--- src/rtl/sm83_alu_flags_stacked_if.sv ---
// Bus-side signal bundle for the SM83 flag unit with context stack.
// The master side drives flag sources and controls; the slave side is the flag unit.
interface sm83_alu_flags_stacked_if #(
    parameter int WORD_SIZE   = 8,
    parameter int STACK_DEPTH = 4
);
    localparam int DW = $clog2(STACK_DEPTH + 1);

    logic [WORD_SIZE-1:0] din;
    logic [WORD_SIZE-1:0] dout;
    logic flags_bus, flags_alu;
    logic zero_we, zero_loop;
    logic half_carry_we, half_carry_cpl, daa_carry_we;
    logic neg_we, neg_set, neg_clr;
    logic carry_we, sec_carry_we, sec_carry_sh, sec_carry_daa, sec_carry_sel, carry_set, carry_cpl;
    logic zero_in, carry_in, shift_out_in, daa_carry_in, sign_in;
    logic push, pop, clr_err;
    logic zero, half_carry, daa_carry, neg, carry, pri_carry;
    logic [DW-1:0] depth;
    logic full, empty;
    logic overflow, underflow, src_err;

    modport master (
        output din, flags_bus, flags_alu, zero_we, zero_loop,
               half_carry_we, half_carry_cpl, daa_carry_we,
               neg_we, neg_set, neg_clr,
               carry_we, sec_carry_we, sec_carry_sh, sec_carry_daa, sec_carry_sel, carry_set, carry_cpl,
               zero_in, carry_in, shift_out_in, daa_carry_in, sign_in,
               push, pop, clr_err,
        input  dout, zero, half_carry, daa_carry, neg, carry, pri_carry,
               depth, full, empty, overflow, underflow, src_err
    );

    modport slave (
        input  din, flags_bus, flags_alu, zero_we, zero_loop,
               half_carry_we, half_carry_cpl, daa_carry_we,
               neg_we, neg_set, neg_clr,
               carry_we, sec_carry_we, sec_carry_sh, sec_carry_daa, sec_carry_sel, carry_set, carry_cpl,
               zero_in, carry_in, shift_out_in, daa_carry_in, sign_in,
               push, pop, clr_err,
        output dout, zero, half_carry, daa_carry, neg, carry, pri_carry,
               depth, full, empty, overflow, underflow, src_err
    );
endinterface

--- src/rtl/sm83_alu_flags_stacked.sv ---
// SM83 flag unit: Z/N/H/C plus DAA half-carry and secondary carry, with a
// save/restore stack of flag contexts for interrupt entry/exit and sticky errors.
module sm83_alu_flags_stacked #(
    parameter int WORD_SIZE   = 8,
    parameter int STACK_DEPTH = 4
) (
    input logic                    clk,
    input logic                    reset,
    sm83_alu_flags_stacked_if.slave bus
);
    localparam int DW = $clog2(STACK_DEPTH + 1);
    localparam int AW = (STACK_DEPTH > 1) ? $clog2(STACK_DEPTH) : 1;

    logic          r_zero, r_neg, r_half, r_pri_carry, r_sec_carry, r_daa_carry;
    logic [5:0]    r_stack [STACK_DEPTH];
    logic [DW-1:0] r_depth;
    logic          r_overflow, r_underflow, r_src_err;

    logic          w_any_we, w_src_ok;
    logic          w_z_src, w_n_src, w_h_src, w_c_src, w_sec_src;
    logic          w_full, w_empty;
    logic          w_do_push, w_do_pop, w_do_xchg, w_restore;
    logic          w_ovf_evt, w_udf_evt, w_src_evt;
    logic [AW-1:0] w_top_idx, w_push_idx;
    logic [5:0]    w_ctx, w_top;
    logic          w_zero_nxt, w_neg_nxt, w_half_nxt, w_pri_nxt, w_sec_nxt, w_daa_nxt;
    logic          w_carry_out, w_half_out;

    // Decode flag sources, stack operations and error events for this cycle
    always_comb begin
        w_any_we  = bus.zero_we | bus.half_carry_we | bus.daa_carry_we |
                    bus.neg_we | bus.carry_we | bus.sec_carry_we;
        w_src_ok  = bus.flags_bus ^ bus.flags_alu;
        w_z_src   = bus.flags_bus ? bus.din[WORD_SIZE-1] : bus.zero_in;
        w_n_src   = bus.flags_bus ? bus.din[WORD_SIZE-2] : bus.sign_in;
        w_h_src   = bus.flags_bus ? bus.din[WORD_SIZE-3] : bus.carry_in;
        w_c_src   = bus.flags_bus ? bus.din[WORD_SIZE-4] : bus.carry_in;
        case ({bus.sec_carry_daa, bus.sec_carry_sh})
            2'b00:   w_sec_src = bus.carry_in;
            2'b01:   w_sec_src = bus.shift_out_in;
            2'b10:   w_sec_src = bus.daa_carry_in;
            default: w_sec_src = 1'b0;
        endcase

        w_full     = (r_depth == DW'(STACK_DEPTH));
        w_empty    = (r_depth == '0);
        w_top_idx  = AW'(r_depth - 1'b1);
        w_push_idx = AW'(r_depth);
        w_ctx      = {r_zero, r_neg, r_half, r_pri_carry, r_sec_carry, r_daa_carry};
        w_top      = r_stack[w_top_idx];

        // push+pop on an empty stack degrades to a plain push
        w_do_xchg  = bus.push & bus.pop & ~w_empty;
        w_do_push  = bus.push & ~w_do_xchg & ~w_full;
        w_do_pop   = bus.pop & ~bus.push & ~w_empty;
        w_restore  = w_do_pop | w_do_xchg;
        w_ovf_evt  = bus.push & ~bus.pop & w_full;
        w_udf_evt  = bus.pop & ~bus.push & w_empty;
        w_src_evt  = w_any_we & ~w_src_ok;
    end

    // Next flag values: gated writes first, then a stack restore overrides them
    always_comb begin
        w_zero_nxt = r_zero;
        w_neg_nxt  = r_neg;
        w_half_nxt = r_half;
        w_pri_nxt  = r_pri_carry;
        w_sec_nxt  = r_sec_carry;
        w_daa_nxt  = r_daa_carry;
        if (w_src_ok) begin
            if (bus.zero_we)
                w_zero_nxt = bus.zero_loop ? (r_zero & w_z_src) : w_z_src;
            if (bus.neg_we)
                w_neg_nxt = bus.neg_clr ? 1'b0 : (bus.neg_set | w_n_src);
            if (bus.half_carry_we)
                w_half_nxt = w_h_src;
            if (bus.daa_carry_we)
                w_daa_nxt = w_h_src;
            if (bus.sec_carry_we)
                w_sec_nxt = w_sec_src;
            else if (bus.carry_we)
                w_pri_nxt = w_c_src;
        end
        if (w_restore)
            {w_zero_nxt, w_neg_nxt, w_half_nxt, w_pri_nxt, w_sec_nxt, w_daa_nxt} = w_top;
    end

    // Flag, stack, depth and sticky error registers
    always_ff @(posedge clk or posedge reset) begin
        if (reset) begin
            r_zero      <= 1'b0;
            r_neg       <= 1'b0;
            r_half      <= 1'b0;
            r_pri_carry <= 1'b0;
            r_sec_carry <= 1'b0;
            r_daa_carry <= 1'b0;
            r_depth     <= '0;
            r_overflow  <= 1'b0;
            r_underflow <= 1'b0;
            r_src_err   <= 1'b0;
            for (int i = 0; i < STACK_DEPTH; i++)
                r_stack[i] <= '0;
        end else begin
            r_zero      <= w_zero_nxt;
            r_neg       <= w_neg_nxt;
            r_half      <= w_half_nxt;
            r_pri_carry <= w_pri_nxt;
            r_sec_carry <= w_sec_nxt;
            r_daa_carry <= w_daa_nxt;
            if (w_do_push) begin
                r_stack[w_push_idx] <= w_ctx;
                r_depth             <= r_depth + 1'b1;
            end else if (w_do_pop) begin
                r_depth <= r_depth - 1'b1;
            end
            if (w_do_xchg)
                r_stack[w_top_idx] <= w_ctx;
            r_overflow  <= (r_overflow  & ~bus.clr_err) | w_ovf_evt;
            r_underflow <= (r_underflow & ~bus.clr_err) | w_udf_evt;
            r_src_err   <= (r_src_err   & ~bus.clr_err) | w_src_evt;
        end
    end

    // Visible flags with complement/force modifiers and the bus image
    always_comb begin
        w_carry_out = ((bus.sec_carry_sel ? r_sec_carry : r_pri_carry) | bus.carry_set) ^ bus.carry_cpl;
        w_half_out  = r_half ^ bus.half_carry_cpl;
        bus.dout    = '0;
        bus.dout[WORD_SIZE-1:WORD_SIZE-4] = {r_zero, r_neg, w_half_out, w_carry_out};
        bus.zero       = r_zero;
        bus.neg        = r_neg;
        bus.half_carry = w_half_out;
        bus.daa_carry  = r_daa_carry;
        bus.carry      = w_carry_out;
        bus.pri_carry  = r_pri_carry;
        bus.depth      = r_depth;
        bus.full       = w_full;
        bus.empty      = w_empty;
        bus.overflow   = r_overflow;
        bus.underflow  = r_underflow;
        bus.src_err    = r_src_err;
    end
endmodule

--- src/flat_wrapper.sv ---
// flat-port wrapper written by rule: the top's interface ports become plain ports
module sm83_alu_flags_stacked_flat 
#(
    parameter int WORD_SIZE   = 8,
    parameter int STACK_DEPTH = 4
)
  (clk, reset, bus_din, bus_flags_bus, bus_flags_alu, bus_zero_we, bus_zero_loop, bus_half_carry_we, bus_half_carry_cpl, bus_daa_carry_we, bus_neg_we, bus_neg_set, bus_neg_clr, bus_carry_we, bus_sec_carry_we, bus_sec_carry_sh, bus_sec_carry_daa, bus_sec_carry_sel, bus_carry_set, bus_carry_cpl, bus_zero_in, bus_carry_in, bus_shift_out_in, bus_daa_carry_in, bus_sign_in, bus_push, bus_pop, bus_clr_err, bus_dout, bus_zero, bus_half_carry, bus_daa_carry, bus_neg, bus_carry, bus_pri_carry, bus_depth, bus_full, bus_empty, bus_overflow, bus_underflow, bus_src_err);
  sm83_alu_flags_stacked_if #(.WORD_SIZE(WORD_SIZE), .STACK_DEPTH(STACK_DEPTH)) bus_i ();
  input logic clk;
  input logic reset;
  input wire logic [$bits(bus_i.din)-1:0] bus_din;
  input wire logic [$bits(bus_i.flags_bus)-1:0] bus_flags_bus;
  input wire logic [$bits(bus_i.flags_alu)-1:0] bus_flags_alu;
  input wire logic [$bits(bus_i.zero_we)-1:0] bus_zero_we;
  input wire logic [$bits(bus_i.zero_loop)-1:0] bus_zero_loop;
  input wire logic [$bits(bus_i.half_carry_we)-1:0] bus_half_carry_we;
  input wire logic [$bits(bus_i.half_carry_cpl)-1:0] bus_half_carry_cpl;
  input wire logic [$bits(bus_i.daa_carry_we)-1:0] bus_daa_carry_we;
  input wire logic [$bits(bus_i.neg_we)-1:0] bus_neg_we;
  input wire logic [$bits(bus_i.neg_set)-1:0] bus_neg_set;
  input wire logic [$bits(bus_i.neg_clr)-1:0] bus_neg_clr;
  input wire logic [$bits(bus_i.carry_we)-1:0] bus_carry_we;
  input wire logic [$bits(bus_i.sec_carry_we)-1:0] bus_sec_carry_we;
  input wire logic [$bits(bus_i.sec_carry_sh)-1:0] bus_sec_carry_sh;
  input wire logic [$bits(bus_i.sec_carry_daa)-1:0] bus_sec_carry_daa;
  input wire logic [$bits(bus_i.sec_carry_sel)-1:0] bus_sec_carry_sel;
  input wire logic [$bits(bus_i.carry_set)-1:0] bus_carry_set;
  input wire logic [$bits(bus_i.carry_cpl)-1:0] bus_carry_cpl;
  input wire logic [$bits(bus_i.zero_in)-1:0] bus_zero_in;
  input wire logic [$bits(bus_i.carry_in)-1:0] bus_carry_in;
  input wire logic [$bits(bus_i.shift_out_in)-1:0] bus_shift_out_in;
  input wire logic [$bits(bus_i.daa_carry_in)-1:0] bus_daa_carry_in;
  input wire logic [$bits(bus_i.sign_in)-1:0] bus_sign_in;
  input wire logic [$bits(bus_i.push)-1:0] bus_push;
  input wire logic [$bits(bus_i.pop)-1:0] bus_pop;
  input wire logic [$bits(bus_i.clr_err)-1:0] bus_clr_err;
  output wire logic [$bits(bus_i.dout)-1:0] bus_dout;
  output wire logic [$bits(bus_i.zero)-1:0] bus_zero;
  output wire logic [$bits(bus_i.half_carry)-1:0] bus_half_carry;
  output wire logic [$bits(bus_i.daa_carry)-1:0] bus_daa_carry;
  output wire logic [$bits(bus_i.neg)-1:0] bus_neg;
  output wire logic [$bits(bus_i.carry)-1:0] bus_carry;
  output wire logic [$bits(bus_i.pri_carry)-1:0] bus_pri_carry;
  output wire logic [$bits(bus_i.depth)-1:0] bus_depth;
  output wire logic [$bits(bus_i.full)-1:0] bus_full;
  output wire logic [$bits(bus_i.empty)-1:0] bus_empty;
  output wire logic [$bits(bus_i.overflow)-1:0] bus_overflow;
  output wire logic [$bits(bus_i.underflow)-1:0] bus_underflow;
  output wire logic [$bits(bus_i.src_err)-1:0] bus_src_err;
  assign bus_i.din = bus_din;
  assign bus_i.flags_bus = bus_flags_bus;
  assign bus_i.flags_alu = bus_flags_alu;
  assign bus_i.zero_we = bus_zero_we;
  assign bus_i.zero_loop = bus_zero_loop;
  assign bus_i.half_carry_we = bus_half_carry_we;
  assign bus_i.half_carry_cpl = bus_half_carry_cpl;
  assign bus_i.daa_carry_we = bus_daa_carry_we;
  assign bus_i.neg_we = bus_neg_we;
  assign bus_i.neg_set = bus_neg_set;
  assign bus_i.neg_clr = bus_neg_clr;
  assign bus_i.carry_we = bus_carry_we;
  assign bus_i.sec_carry_we = bus_sec_carry_we;
  assign bus_i.sec_carry_sh = bus_sec_carry_sh;
  assign bus_i.sec_carry_daa = bus_sec_carry_daa;
  assign bus_i.sec_carry_sel = bus_sec_carry_sel;
  assign bus_i.carry_set = bus_carry_set;
  assign bus_i.carry_cpl = bus_carry_cpl;
  assign bus_i.zero_in = bus_zero_in;
  assign bus_i.carry_in = bus_carry_in;
  assign bus_i.shift_out_in = bus_shift_out_in;
  assign bus_i.daa_carry_in = bus_daa_carry_in;
  assign bus_i.sign_in = bus_sign_in;
  assign bus_i.push = bus_push;
  assign bus_i.pop = bus_pop;
  assign bus_i.clr_err = bus_clr_err;
  assign bus_dout = bus_i.dout;
  assign bus_zero = bus_i.zero;
  assign bus_half_carry = bus_i.half_carry;
  assign bus_daa_carry = bus_i.daa_carry;
  assign bus_neg = bus_i.neg;
  assign bus_carry = bus_i.carry;
  assign bus_pri_carry = bus_i.pri_carry;
  assign bus_depth = bus_i.depth;
  assign bus_full = bus_i.full;
  assign bus_empty = bus_i.empty;
  assign bus_overflow = bus_i.overflow;
  assign bus_underflow = bus_i.underflow;
  assign bus_src_err = bus_i.src_err;
  sm83_alu_flags_stacked #(.WORD_SIZE(WORD_SIZE), .STACK_DEPTH(STACK_DEPTH)) u_core (.clk(clk), .reset(reset), .bus(bus_i));
endmodule
--- config.mk ---
export PLATFORM = asap7
export DESIGN_NAME = sm83_alu_flags_stacked_flat
export DESIGN_NICKNAME = d
export VERILOG_FILES = /design/src/rtl/sm83_alu_flags_stacked_if.sv /design/src/rtl/sm83_alu_flags_stacked.sv /design/src/flat_wrapper.sv
export SDC_FILE = /design/constraint.sdc
export NUM_CORES = 1
export LEC_CHECK = 0
export BUFFER_PORTS_ARGS = -buffer_cell BUFx2_ASAP7_75t_R
export CORE_MARGIN = 1
export CORE_UTILIZATION = 50
export CORNER = WC
export DETAILED_ROUTE_END_ITERATION = 8
export GPL_TIMING_DRIVEN = 0
export PLACE_DENSITY = 0.83
export SLEW_MARGIN = 20
export SYNTH_ARGS = -nofsm -noshare
export SYNTH_HDL_FRONTEND = slang
export SYNTH_SLANG_ARGS = --single-unit
export TNS_END_PERCENT = 100
--- constraint.sdc ---
# times in ps, capacitances in fF
create_clock -name clk -period 390 [get_ports clk]
set_input_delay 58.5 -clock clk [delete_from_list [all_inputs] [get_ports clk]]
set_output_delay 58.5 -clock clk [all_outputs]
set_load 2 [all_outputs]
--- asap7_excerpts/config.mk ---
# Some lines of asap7/config.mk
# A value set with ?= is a default, which the design's own settings replace.
export DONT_USE_CELLS          = *x1p*_ASAP7* *xp*_ASAP7*
export DONT_USE_CELLS          += SDF* ICG*
export IO_PLACER_H             ?= M4
export IO_PLACER_V             ?= M5
export PLACE_DENSITY ?= 0.60
export MIN_ROUTING_LAYER       ?= M2
export MIN_CLK_ROUTING_LAYER   ?= M4
export MAX_ROUTING_LAYER       ?= M7
--- asap7_excerpts/tech.lef ---
# Some lines of asap7/lef/asap7_tech_1x_201209.lef
LAYER M1
  TYPE ROUTING ;
  DIRECTION VERTICAL ;
  PITCH 0.036 ;
  WIDTH 0.018 ;
END M1
LAYER M2
  TYPE ROUTING ;
  DIRECTION HORIZONTAL ;
  WIDTH 0.018 ;
  PITCH 0.045 0.036 ;
END M2
LAYER M3
  TYPE ROUTING ;
  DIRECTION VERTICAL ;
  PITCH 0.036 ;
  WIDTH 0.018 ;
END M3
LAYER M4
  TYPE ROUTING ;
  DIRECTION HORIZONTAL ;
  PITCH 0.048 ;
  WIDTH 0.024 ;
END M4
LAYER M5
  TYPE ROUTING ;
  DIRECTION VERTICAL ;
  PITCH 0.048 ;
  WIDTH 0.024 ;
END M5
LAYER M6
  TYPE ROUTING ;
  DIRECTION HORIZONTAL ;
  PITCH 0.064 ;
  WIDTH 0.032 ;
END M6
LAYER M7
  TYPE ROUTING ;
  DIRECTION VERTICAL ;
  PITCH 0.064 ;
  WIDTH 0.032 ;
  TYPE ROUTING ;
  DIRECTION VERTICAL ;
END M7
# Some lines of asap7/lef/asap7sc7p5t_28_R_1x_220121a.lef
SITE asap7sc7p5t
  CLASS CORE ;
  SIZE 0.054 BY 0.270 ;
END asap7sc7p5t
--- asap7_excerpts/setRC.tcl ---
# Some lines of asap7/setRC.tcl
# Resistance in kohm and capacitance in fF, per um of wire. Final timing uses extracted values instead.
set_layer_rc -layer M2 -resistance 4.62311E-02 -capacitance 1.84542E-01
set_layer_rc -layer M3 -resistance 3.63251E-02 -capacitance 1.53955E-01
set_layer_rc -layer M4 -resistance 2.03083E-02 -capacitance 1.89434E-01
set_layer_rc -layer M5 -resistance 1.93005E-02 -capacitance 1.71593E-01
set_layer_rc -layer M6 -resistance 1.18619E-02 -capacitance 1.76146E-01
set_layer_rc -layer M7 -resistance 1.25311E-02 -capacitance 1.47030E-01
set_wire_rc -signal -resistance 3.23151E-02 -capacitance 1.73323E-01
set_wire_rc -clock -resistance 5.13971E-02 -capacitance 1.44549E-01
--- asap7_excerpts/cells.lib ---
/* Excerpt of the cell library that the flow read, with its values unchanged. Cells: for some kinds
   of gate, the type with the most instances after synthesis of run 1. Some cells of the worst setup
   path after synthesis of run 1 are included. Delay tables are given for some arcs of that path,
   cut to the rows and columns near its slews and loads. Of an arc's conditions, only those that set
   its delay on the path are kept. The other tables are samples, cut to their first index points.
   All files have the units and conditions of the first. Everything else is left out. */
/* asap7/lib/NLDM/asap7sc7p5t_INVBUF_RVT_SS_nldm_220122.lib.gz */
library (asap7sc7p5t_INVBUF_RVT_SS_nldm_211120) {
  delay_model : table_lookup;
  capacitive_load_unit (1,ff);
  leakage_power_unit : "1pW";
  time_unit : "1ps";
  voltage_unit : "1V";
  input_threshold_pct_fall : 50;
  input_threshold_pct_rise : 50;
  nom_temperature : 100;
  nom_voltage : 0.63;
  output_threshold_pct_fall : 50;
  output_threshold_pct_rise : 50;
  slew_lower_threshold_pct_fall : 10;
  slew_lower_threshold_pct_rise : 10;
  slew_upper_threshold_pct_fall : 90;
  slew_upper_threshold_pct_rise : 90;
  operating_conditions (PVT_0P63V_100C) {
    process : 1;
    temperature : 100;
    voltage : 0.63;
  }
  lu_table_template (delay_template_7x7_x1) {
    variable_1 : input_net_transition;
    variable_2 : total_output_net_capacitance;
  }
  cell (BUFx2_ASAP7_75t_R) {
    area : 0.0729;
    pin (Y) {
      direction : output;
      function : "A";
      max_capacitance : 92.16;
      timing () {
        related_pin : "A";
        timing_sense : positive_unate;
        timing_type : combinational;
        cell_fall (delay_template_7x7_x1) {
          index_1 ("20, 40");
          index_2 ("1.44, 2.88, 5.76");
          values ( \
            "32.9584, 37.607, 45.5072", \
            "39.9892, 44.6455, 52.5143" \
          );
        }
      }
    }
    pin (A) {
      direction : input;
      capacitance : 0.5065;
    }
  }
  cell (INVx1_ASAP7_75t_R) {
    area : 0.04374;
    leakage_power () {
      value : 707.158;
    }
    pin (Y) {
      direction : output;
      function : "!A";
      max_capacitance : 46.08;
      timing () {
        related_pin : "A";
        timing_sense : negative_unate;
        timing_type : combinational;
        cell_fall (delay_template_7x7_x1) {
          index_1 ("40, 80, 160");
          index_2 ("1.44, 2.88, 5.76, 11.52");
          values ( \
            "23.5335, 31.9242, 45.8725, 73.6283", \
            "32.2549, 44.0278, 61.344, 89.3587", \
            "43.8698, 60.0924, 84.6722, 119.795" \
          );
        }
      }
    }
    pin (A) {
      direction : input;
      capacitance : 0.578766;
    }
  }
}
/* asap7/lib/NLDM/asap7sc7p5t_OA_RVT_SS_nldm_211120.lib.gz */
library (asap7sc7p5t_OA_RVT_SS_nldm_211120) {
  lu_table_template (delay_template_7x7_x1) {
    variable_1 : input_net_transition;
    variable_2 : total_output_net_capacitance;
  }
  cell (OA21x2_ASAP7_75t_R) {
    area : 0.10206;
    leakage_power () {
      value : 2495.68;
    }
    pin (Y) {
      direction : output;
      function : "(A1 * B) + (A2 * B)";
      max_capacitance : 92.16;
      timing () {
        related_pin : "A1";
        timing_sense : positive_unate;
        timing_type : combinational;
        cell_fall (delay_template_7x7_x1) {
          index_1 ("20, 40, 80");
          index_2 ("1.44, 2.88, 5.76");
          values ( \
            "39.8877, 45.1951, 53.8744", \
            "44.634, 49.9064, 58.593", \
            "52.34, 57.9114, 66.7817" \
          );
        }
      }
    }
    pin (A1) {
      direction : input;
      capacitance : 0.513005;
    }
    pin (A2) {
      direction : input;
      capacitance : 0.542924;
    }
    pin (B) {
      direction : input;
      capacitance : 0.531608;
    }
  }
}
/* asap7/lib/NLDM/asap7sc7p5t_SEQ_RVT_SS_nldm_220123.lib */
library (asap7sc7p5t_SEQ_RVT_SS_nldm_220123) {
  lu_table_template (delay_template_7x7) {
    variable_1 : input_net_transition;
    variable_2 : total_output_net_capacitance;
  }
  power_lut_template (passive_power_template_7x1) {
    variable_1 : input_transition_time;
  }
  cell (DFFASRHQNx1_ASAP7_75t_R) {
    area : 0.37908;
    leakage_power () {
      value : 4004.39;
    }
    pin (QN) {
      direction : output;
      function : "IQN";
      max_capacitance : 46.08;
      timing () {
        related_pin : "CLK";
        timing_sense : non_unate;
        timing_type : rising_edge;
        cell_rise (delay_template_7x7) {
          index_1 ("5, 10");
          index_2 ("2.88, 5.76");
          values ( \
            "97.0244, 119.339", \
            "98.8772, 121.191" \
          );
        }
      }
    }
    pin (CLK) {
      direction : input;
      capacitance : 0.433982;
      internal_power () {
        when : "(!D * !RESETN * !SETN * !QN)";
        rise_power (passive_power_template_7x1) {
          index_1 ("5, 10");
          values ( \
            "0.212268, 0.210696" \
          );
        }
      }
    }
    pin (D) {
      direction : input;
      capacitance : 0.527811;
    }
    pin (RESETN) {
      direction : input;
      capacitance : 0.704025;
    }
    pin (SETN) {
      direction : input;
      capacitance : 1.02641;
    }
    ff (IQN,IQNN) {
      clear : "!SETN";
      clocked_on : "CLK";
      next_state : "!D";
      preset : "!RESETN";
    }
  }
}
/* asap7/lib/NLDM/asap7sc7p5t_SIMPLE_RVT_SS_nldm_211120.lib.gz */
library (asap7sc7p5t_SIMPLE_RVT_SS_nldm_211120) {
  lu_table_template (delay_template_7x7_x1) {
    variable_1 : input_net_transition;
    variable_2 : total_output_net_capacitance;
  }
  cell (NOR2x1_ASAP7_75t_R) {
    area : 0.08748;
    pin (Y) {
      direction : output;
      function : "(!A * !B)";
      max_capacitance : 46.08;
      timing () {
        related_pin : "B";
        timing_sense : negative_unate;
        timing_type : combinational;
        cell_rise (delay_template_7x7_x1) {
          index_1 ("5, 10, 20");
          index_2 ("0.72, 1.44");
          values ( \
            "12.1889, 16.9342", \
            "13.4956, 18.2622", \
            "16.5138, 21.2471" \
          );
        }
      }
    }
    pin (A) {
      direction : input;
      capacitance : 0.940205;
    }
    pin (B) {
      direction : input;
      capacitance : 0.955654;
    }
  }
  cell (XNOR2x2_ASAP7_75t_R) {
    area : 0.16038;
    pin (Y) {
      direction : output;
      function : "(A * B) + (!A * !B)";
      max_capacitance : 92.16;
      timing () {
        related_pin : "B";
        timing_sense : negative_unate;
        timing_type : combinational;
        when : "!A";
        cell_fall (delay_template_7x7_x1) {
          index_1 ("20, 40, 80");
          index_2 ("1.44, 2.88, 5.76");
          values ( \
            "55.9515, 61.5495, 70.5937", \
            "61.3654, 66.9726, 76.0082", \
            "69.093, 74.6678, 83.7015" \
          );
        }
      }
    }
    pin (A) {
      direction : input;
      capacitance : 0.902191;
    }
    pin (B) {
      direction : input;
      capacitance : 0.858791;
    }
  }
}
## Use of the excerpt's cells after synthesis of run 1

Instances and area:

| library cell | number | area of all instances (um^2) |
|---|---|---|
| DFFASRHQNx1 | 36 | 13.647 |
| INVx1 | 36 | 1.575 |
| OA21x2 | 34 | 3.470 |
| BUFx2 | 16 | 1.166 |
| NOR2x1 | 7 | 0.612 |
| XNOR2x2 | 2 | 0.321 |
| other types (30) | 138 | 15.338 |
| total | 269 | 36.129 |

## Cell delays on the worst setup path before layout of run 1

No wires, ideal clock.

| start of the path | value |
|---|---|
| path type | register to output |
| clock arrival at the launching flip-flop | 0.0 ps |

Arcs:

| library cell | arc | edges | input slew (ps) | output load (fF) | cell delay (ps) | output arrival (ps) |
|---|---|---|---|---|---|---|
| DFFASRHQNx1 | CLK -> QN | rise -> rise | 0.0 | 4.10 | 104.6 | 104.6 |
| INVx1 | A -> Y | rise -> fall | 78.6 | 3.28 | 46.0 | 150.6 |
| OA21x2 | A1 -> Y | fall -> fall | 50.1 | 0.95 | 44.8 | 195.4 |
| NOR2x1 | B -> Y | fall -> rise | 16.1 | 0.86 | 16.3 | 211.6 |
| XNOR2x2 | B -> Y | rise -> fall | 20.8 | 2.51 | 60.3 | 271.9 |
| BUFx2 | A -> Y | fall -> fall | 24.3 | 2.00 | 36.3 | 308.2 |

| at the end point | value |
|---|---|
| arrival | 308.2 ps |
| required time | 331.5 ps |
| path slack | 23.3 ps |

==> impl_metrics.yaml, run 1 <==
setup_path:
  cp_max_fo: 2
  crit_start: "u_core.bus.pri_carry"
  rr_worst_depth: 6
  startpoint_type: "flip-flop"
  crit_path_end_kind: "output port"
  critPathArrivalTime_ps: 376
  worstSetupPathType: "flip-flop to output port"
  crit_required_ps: 332
  rrSetupSlack_ps: 12
  r2r_start: "u_core.bus.depth[0]"
power:
  p_int_uw: 338
  peakVddDrop_mv: 2.63
  power.density_mw_per_mm2: 12300
  swShare_pct: 38.9
  comb_power_share_pct: 60.1
  p_clk_share_pct: 9.2
  seq_power_share_pct: 30.7
  switchingPower_uw: 216
  p_leak_uw: 0.450
synth:
  yosysWarnings: 1
  syn_area_um2: 36.1
  synth_cell_types: 36
  avgSynthCellArea_um2: 0.134
  syn_inst: 269
  ys_ff_latch: 36
  yosysSeqAreaShare_pct: 37.8
finish:
  nets: 411
  final_cell_mix: "BUFx2 (77), DFFASRHQNx1 (36), TIEHIx1 (36)"
  drive_above_1_share_pct: 46.2
  antenna_cells: 0
  final_cells: 439
  layout_commonest_cell: "BUFx2"
  areaGrowthSynthToFinish_pct: 25.4
route:
  vias: 2801
  routedWlPerCell_um: 1.67
  wl_m4_um: 91
  drc: 0
  viasPerCell: 6.38
  drt_wl_total_um: 735
  firstDrtPassIters: 4
  dr_wl_m3_um: 349
  wl_m2_um: 271
  drtIter0Drc: 94
  antenna_left: 0
timing:
  finalCriticalPeriod_ps: 434
  fmax_mhz: 2300
  rsz0062_at_grt: "yes"
  period_share_pct: 111
  fin_skew_ps: 9.66
  drv_slew: 0
  tightest_slew_ps: 139
  worst_slack_ps: -44.3
  relSlewSlack_pct: 56.5
  setup_viol: 2
  hold_viol_final: 0
die:
  io-pin-count: 57
  die_w_um: 10.5
  die-area_um2: 110
  core_um2: 70.5
  start_util_pct: 51.2
  placement_rows: 31
  die_y_um: 10.5
grt:
  grt_max_degree: 16
  track_usage_pct: 8.46
  overflow: 0
  grt_pass1_wl_mm: 1.22
  grt_pass1_vias: 2570
cts:
  insertion_delay_ps: 81
  clock-sinks: 36
  cts_root_buf: "BUFx2"
  cts_buffer_depth: 2
  htreeDepth: 2
  cts_tree: "built"
  cts_made_buffers: 5
  clk_pin_slew_ps: 58
run:
  maxCapViolCount: 0
placed_design:
  portBuffers: 46
  hpwl_um: 568
  gp_congestion: 0.556
  dpl.cell_count: 417
  place_ws_ps: -7.91
worst_hold_path:
  hp-start: "bus_clr_err"
  hold_depth: 3
  hold_path.class: "input pin to flip-flop"
status:
  failed_checks: "negative setup slack"
  outcome: "complete, but fails checks"
[power groups by stage]
stage,sequential (µW),combinational (µW),clock [µW]
6_report,171,333,51.0
5_1_grt,173,349,54.2
4_1_cts,171,321,51.5
3_5_place_dp,179,306,0
3_3_place_gp,178,302,0
2_1_floorplan,173,257,0
[cell type report]
cell class	instances	area, µm²
multi-input combinational	164	17.8
tap	62	1.81
tie	40	1.75
clock inverter	2	0.160
clock buffer	6	0.569
timing repair buffer	62	4.88
inverter	39	1.85
fill	401	25.2
buffer	28	2.81
sequential	36	13.6
[cells by family (layout without fill, tap and decap cells)]
logic type | count (synthesis) | in the layout | share of synthesized area [%]
flops | 36 | 36 | 37.8
xor+xnor | 6 | 6 | 2.66
compound gates | 85 | 85 | 27.7
buf+inv | 67 | 137 | 12.8
other cells | 2 | 40 | 0.242
simple gates | 73 | 73 | 18.8
[per-stage QoR]
step / power (µW) / cell area (µm²) / TNS [ps] / hold WS (ps) / utilization (%)
6_report: 555 / 45.3 / -68.3 / 5.30 / 64.2
3_3_place_gp: 480 / 43.0 / -0.946 / 76.2 / 60.9
4_1_cts: 543 / 44.6 / -77.1 / 3.43 / 63.3
3_5_place_dp: 485 / 43.3 / -7.91 / 77.6 / 61.4
2_1_floorplan: 431 / 37.8 / 0 / 48.1 / -
5_1_grt: 575 / 45.3 / -98.0 / 0.256 / 64.2
[per-layer routing]
metal | share of wire (%) | global-route usage (%)
M2 | 37 | 19.5
M3 | 47 | 16.6
M4 | 12 | 2.68
M5 | 3.0 | 2.52
M6 | 0 | 0
M7 | 0 | 0
[worst paths after layout]
check,end
worst min-delay path,u_core.bus.src_err
max in group asynchronous,u_core.r_stack[22]
min in group asynchronous,u_core.bus.depth[0]
worst max register to register,u_core.bus.daa_carry
worst max-delay path,bus_dout[4]
worst min register to register,u_core.bus.src_err
[Yosys cell counts, drive strengths merged]
cell / count / area share, %
BUF: 28 / 7.8
NOR2: 8 / 2.1
NAND2: 27 / 6.7
OA211: 13 / 4.2
AO221: 1 / 0.40
DFFASRHQN: 36 / 38
XNOR2: 2 / 0.89
OR3: 12 / 2.9
AO21: 11 / 2.7
OA31: 1 / 0.61
TIEHI: 1 / 0.12
OAI21: 1 / 0.32
AND4: 3 / 0.85
AO32: 3 / 0.97
AND3: 16 / 3.9
AO211: 5 / 3.2
AO31: 1 / 0.65
TIELO: 1 / 0.12
OA21: 34 / 9.6
OR4: 2 / 0.56
AOI21: 13 / 4.2
AND2: 4 / 0.97
OAI22: 2 / 0.81
XOR2: 4 / 1.8
NAND3: 1 / 0.81
INV: 39 / 5.0
[state kept, by name, indices dropped and copies added (netlist names)]
name and flops:
u_core.bus.daa_carry 1, u_core.bus.depth 3, u_core.bus.neg 1, u_core.bus.overflow 1, u_core.bus.pri_carry 1, u_core.bus.src_err 1
u_core.bus.underflow 1, u_core.bus.zero 1, u_core.r_half 1, u_core.r_sec_carry 1, u_core.r_stack 24
[repair_timing]
action,4_1_cts,5_1_grt
hold buffers,2,0
hold endpoints to repair,10,0
setup buffers,4,8
pin swaps,2,5
gates resized for setup,6,4
setup endpoints to repair,4,9
[worst max-delay path: stages (launching register included)]
cell and delay (ps):
DFFASRHQNx1 109, INVx2 20, OA21x2 38, NOR2x1 17
XNOR2x2 56, BUFx3 29, BUFx6f 25
No activity file was read; power rests on OpenSTA's default activity.
==> inputs of run 2 (changes only) <==
--- a/config.mk
+++ b/config.mk
@@ -6,12 +6,14 @@
 export NUM_CORES = 1
 export LEC_CHECK = 0
 export BUFFER_PORTS_ARGS = -buffer_cell BUFx2_ASAP7_75t_R
+export CELL_PAD_IN_SITES_DETAIL_PLACEMENT = 2
+export CELL_PAD_IN_SITES_GLOBAL_PLACEMENT = 2
 export CORE_MARGIN = 1
-export CORE_UTILIZATION = 50
+export CORE_UTILIZATION = 36
 export CORNER = WC
 export DETAILED_ROUTE_END_ITERATION = 8
 export GPL_TIMING_DRIVEN = 0
-export PLACE_DENSITY = 0.83
+export PLACE_DENSITY = 0.89
 export SLEW_MARGIN = 20
 export SYNTH_ARGS = -nofsm -noshare
 export SYNTH_HDL_FRONTEND = slang
==> run 2 against run 1 <==
Compared with the run above:
- the flow still finishes with violations (negative setup slack)
- design area grew 0.13%
- clock power down 5.5%
- worst hold slack better by 3.6 ps
- largest power group unchanged
==> impl_metrics.yaml, run 2 (synthesis gave the netlist of run 1 again) <==
setup_path:
  crit_required_ps: 332
  worstSetupPathType: "flip-flop to output port"
  critPathArrivalTime_ps: 374
  rrSetupSlack_ps: 12
  cp_max_fo: 2
  startpoint_type: "flip-flop"
  crit_path_end_kind: "output port"
route:
  drt_wl_total_um: 855
  viasPerCell: 6.13
  vias: 2733
  firstDrtPassIters: 2
  drc: 0
  routedWlPerCell_um: 1.92
  drtIter0Drc: 80
  antenna_left: 0
die:
  io-pin-count: 57
  die-area_um2: 144
  die_y_um: 12.0
  start_util_pct: 37.2
  core_um2: 97.1
  placement_rows: 36
  die_w_um: 12.0
power:
  peakVddDrop_mv: 3.58
  power.density_mw_per_mm2: 12200
  p_leak_uw: 0.445
cts:
  cts_made_buffers: 5
  clock-sinks: 36
  cts_buffer_depth: 2
  htreeDepth: 2
  clk_pin_slew_ps: 50
  insertion_delay_ps: 78
  cts_tree: "built"
  cts_root_buf: "BUFx2"
timing:
  fmax_mhz: 2310
  rsz0062_at_grt: "yes"
  hold_viol_final: 0
  period_share_pct: 111
  tightest_slew_ps: 131
  fin_skew_ps: 7.11
  setup_viol: 2
  worst_slack_ps: -42.8
  fin_setup_tns_ps: -66.1
  finalCriticalPeriod_ps: 433
  relSlewSlack_pct: 58.9
  drv_slew: 0
finish:
  nets: 409
  final_cell_mix: "BUFx2 (77), DFFASRHQNx1 (36), TIEHIx1 (36)"
  antenna_cells: 0
  drive_above_1_share_pct: 45.5
  num-fill-cells: 656
  regMostFlops: "u_core.r_stack"
  layout_commonest_cell: "BUFx2"
  largest_reg_flops: 24
  areaGrowthSynthToFinish_pct: 25.5
  final_cells: 446
  stdcell_area_um2: 45.4
status:
  outcome: "complete, but fails checks"
  failed_checks: "negative setup slack"
run:
  maxCapViolCount: 0
grt:
  track_usage_pct: 7.36
  grt_pass1_vias: 2821
  grt_max_degree: 17
  grt_pass1_wl_mm: 1.40
  overflow: 0
placed_design:
  portBuffers: 46
  postPlaceCellArea_um2: 43.6
  hpwl_um: 688
  gp_congestion: 0.528
  dpl.cell_count: 427
worst_hold_path:
  hold_path.class: "input pin to flip-flop"
-- run 2: what timing repair did --
item | 4_1_cts | 5_1_grt
pin swaps | 2 | 6
hold buffers | 2 | 0
setup endpoints to repair | 3 | 5
endpoints found under the hold margin | 10 | 0
setup buffers | 4 | 6
resized for setup | 4 | 5
-- run 2: routing by layer --
metal | global-route usage [%] | vias to the layer above | wire (µm)
M7 | 0 | - | 0
M5 | 1.60 | 0 | 18
M2 | 16.6 | 1527 | 352
M1 | - | 1059 | -
M3 | 15.2 | 129 | 417
M6 | 0 | 0 | 0
M4 | 2.36 | 18 | 66
-- run 2: final cells by class --
cell class,instances,area (µm²),share of cell area (%)
Inverter,39,1.84,4.05
Buffer,28,2.84,6.27
Timing Repair Buffer,60,4.72,10.4
Multi-Input combinational cell,164,17.8,39.3
Tie cell,40,1.75,3.86
Clock buffer,7,0.642,1.41
Tap cell,72,2.10,4.63
Sequential cell,36,13.6,30.1
-- run 2: path summary, 6_finish.rpt --
check,from,to,depth (start not counted)
worst min register to register,u_core.r_stack[21],u_core.r_stack[21],1
worst max register to register,u_core.bus.depth[1],u_core.r_stack[15],6
worst max-delay path,u_core.bus.pri_carry,bus_dout[4],6
min in group asynchronous,reset,u_core.bus.depth[1],3
worst min-delay path,bus_clr_err,u_core.bus.src_err,3
max in group asynchronous,reset,u_core.r_sec_carry,5
-- run 2: worst max-delay path, stage by stage (launching register included) --
cell	delay [ps]
DFFASRHQNx1	110
INVx2	20
OA21x2	38
NOR2x1	17
XNOR2x2	56
BUFx3	29
BUFx6f	25
-- run 2: per-stage QoR --
stage / hold WS (ps) / util, % / setup WS, ps / power [µW]
after floorplan: 48.1 / - / 23.3 / 431
after global placement: 78.3 / 44.5 / -1.96 / 485
after detailed placement: 78.9 / 44.9 / -7.41 / 492
after CTS: 7.64 / 46.1 / -45.4 / 546
after global routing: 3.92 / 46.7 / -57.3 / 577
final: 8.95 / 46.7 / -42.8 / 554
-- run 2: report_power, final --
group          internal, µW  leakage (µW)  switching (µW)
logic                   173         0.342             162
registers               145        0.0928            25.2
clock network          20.6       0.00990            27.6
==> inputs of run 3 (changes only) <==
--- a/config.mk
+++ b/config.mk
@@ -14,6 +14,7 @@
 export DETAILED_ROUTE_END_ITERATION = 8
 export GPL_TIMING_DRIVEN = 0
 export PLACE_DENSITY = 0.89
+export RECOVER_POWER = 50
 export SLEW_MARGIN = 20
 export SYNTH_ARGS = -nofsm -noshare
 export SYNTH_HDL_FRONTEND = slang
==> run 3 against run 2 <==
Compared with the run above:
- the flow still finishes with violations (negative setup slack)
- design area decreased by 0.48%
- final cell count did not move
- count of clock-buffer cells in the layout unchanged
- global-route usage did not move
- maximum frequency is 0.31% lower
- clock power hardly changed
- via count increased by 0.22%
- sequential share of layout area increased by 0.15 points
==> impl_metrics.yaml, run 3 (synthesis gave the netlist of run 1 again) <==
timing:
  hold_viol_final: 0
  period_share_pct: 111
  hold_ws_ps: 8.95
  rsz0062_at_grt: "yes"
  fin_setup_tns_ps: -68.8
  relSlewSlack_pct: 58.2
  fmax_mhz: 2300
  worst_slack_ps: -44.1
  fin_skew_ps: 7.15
  tightest_slew_ps: 134
  drv_slew: 0
  setup_viol: 2
  finalCriticalPeriod_ps: 434
finish:
  drive_above_1_share_pct: 45.2
  regMostFlops: "u_core.r_stack"
  nets: 409
  areaGrowthSynthToFinish_pct: 24.9
  num-fill-cells: 655
  layout_commonest_cell: "BUFx2"
  final_cell_mix: "BUFx2 (79), DFFASRHQNx1 (36), TIEHIx1 (36)"
  stdcell_area_um2: 45.1
  final_cells: 446
  antenna_cells: 0
  largest_reg_flops: 24
  multi_input_area_um2: 17.8
  ff_latch_area_um2: 13.6
setup_path:
  startpoint_type: "flip-flop"
  crit_path_end_kind: "output port"
  crit_chain: "INVx2 > OA21x2 > NOR2x1 > XNOR2x2 > BUFx3 > BUFx6f"
  max_stage_delay_ps: 111
  crit_family: "flip-flops"
  cp_max_fo: 2
  worstSetupPathType: "flip-flop to output port"
  rr_worst_depth: 6
  crit_path_top_delay_cell: "DFFASRHQNx1"
  worst-path-buf-inv: 3
  timing.rr.end: "u_core.r_stack[15]"
  rrSetupSlack_ps: 13
  crit_required_ps: 332
  r2r_start: "u_core.bus.depth[1]"
  critPathArrivalTime_ps: 376
cts:
  insertion_delay_ps: 78
  clock-sinks: 36
  cts_root_buf: "BUFx2"
  htreeDepth: 2
  clk_pin_slew_ps: 51
  cts_made_buffers: 5
  cts_tree: "built"
  cts_buffer_depth: 2
worst_hold_path:
  hold_path.class: "input pin to flip-flop"
  hold_depth: 3
  holdPathEnd: "u_core.bus.src_err"
  hp-start: "bus_clr_err"
route:
  drt_wl_total_um: 856
  vias: 2739
  firstDrtPassIters: 3
  antenna_left: 0
  drtIter0Drc: 80
  viasPerCell: 6.14
  drc: 0
  routedWlPerCell_um: 1.92
grt:
  grt_pass1_vias: 2821
  track_usage_pct: 7.36
  grt_max_degree: 17
  overflow: 0
  grt_pass1_wl_mm: 1.40
power:
  p_int_uw: 338
  power.density_mw_per_mm2: 12300
  p_total_uw: 553
  p_leak_uw: 0.439
  comb_power_share_pct: 60.5
  p_clk_share_pct: 8.8
  swShare_pct: 38.9
  switchingPower_uw: 215
  peakVddDrop_mv: 3.58
  seq_power_share_pct: 30.8
placed_design:
  portBuffers: 46
  hpwl_um: 688
  dpl.cell_count: 427
  gp_congestion: 0.528
  postPlaceCellArea_um2: 43.6
status:
  failed_checks: "negative setup slack"
  outcome: "complete, but fails checks"
run:
  maxCapViolCount: 0
die:
  die-area_um2: 144
  core_um2: 97.1
  start_util_pct: 37.2
  die_y_um: 12.0
  io-pin-count: 57
  placement_rows: 36
  die_w_um: 12.0
## run 3: cell count changes in the layout (fill, tap and decap cells not counted)
cell	change
INVx2	-1
BUFx6f	-1
BUFx2	+2
BUFx10	-1
INVx1	+1
## run 3: timing repair
action | 4_1_cts | 5_1_grt
hold endpoints to repair | 10 | 0
pin swaps | 2 | 6
setup buffers | 4 | 6
resized for setup | 4 | 5
endpoints found under the setup margin | 3 | 5
hold buffers | 2 | 0
## run 3: layout make-up
type,count,share of cell area (%)
Multi-Input combinational cell,164,39.5
Timing Repair Buffer,60,10.0
Tap cell,72,4.65
Tie cell,40,3.88
Sequential cell,36,30.2
Buffer,28,6.30
Inverter,39,4.04
Clock buffer,7,1.42
## run 3: per-layer routing
metal  GRT usage [%]  wire length, µm  vias to the layer above
M7                 0                0                        -
M5              1.60               18                        0
M1                 -                -                     1059
M4              2.36               66                       18
M2              16.6              354                     1531
M3              15.2              417                      131
M6                 0                0                        0
## run 3: worst max-delay path by stage
| stage | start | endpoint | slack, ps | cells after the start |
|---|---|---|---|---|
| 2_1_floorplan | u_core.bus.pri_carry | bus_dout[4] | 23 | 5 |
| 3_3_place_gp | u_core.bus.pri_carry | bus_dout[4] | -2 | 6 |
| 3_5_place_dp | u_core.bus.pri_carry | bus_dout[4] | -7 | 6 |
| 4_1_cts | u_core.bus.pri_carry | bus_dout[4] | -45 | 6 |
| 5_1_grt | u_core.bus.pri_carry | bus_dout[4] | -57 | 6 |
| 6_report | u_core.bus.pri_carry | bus_dout[4] | -44 | 6 |
## run 3: worst min-delay path, stage by stage
cell	delay (ps)
BUFx2	19
BUFx2	27
OAI22x1	13
## run 3: stage by stage
step	worst slack (ps)	utilization, %
global placement	-1.96	44.5
floorplan	23.3	-
detailed placement	-7.41	44.9
CTS	-45.4	46.1
finish	-44.1	46.5
global route	-57.3	46.5
## run 3: power groups by stage
stage               clock network, µW  logic (µW)  registers, µW
CTS                              48.6         326            172
floorplan                           0         257            173
global route                     51.8         352            173
finish                           48.4         335            170
global placement                    0         306            178
detailed placement                  0         312            179
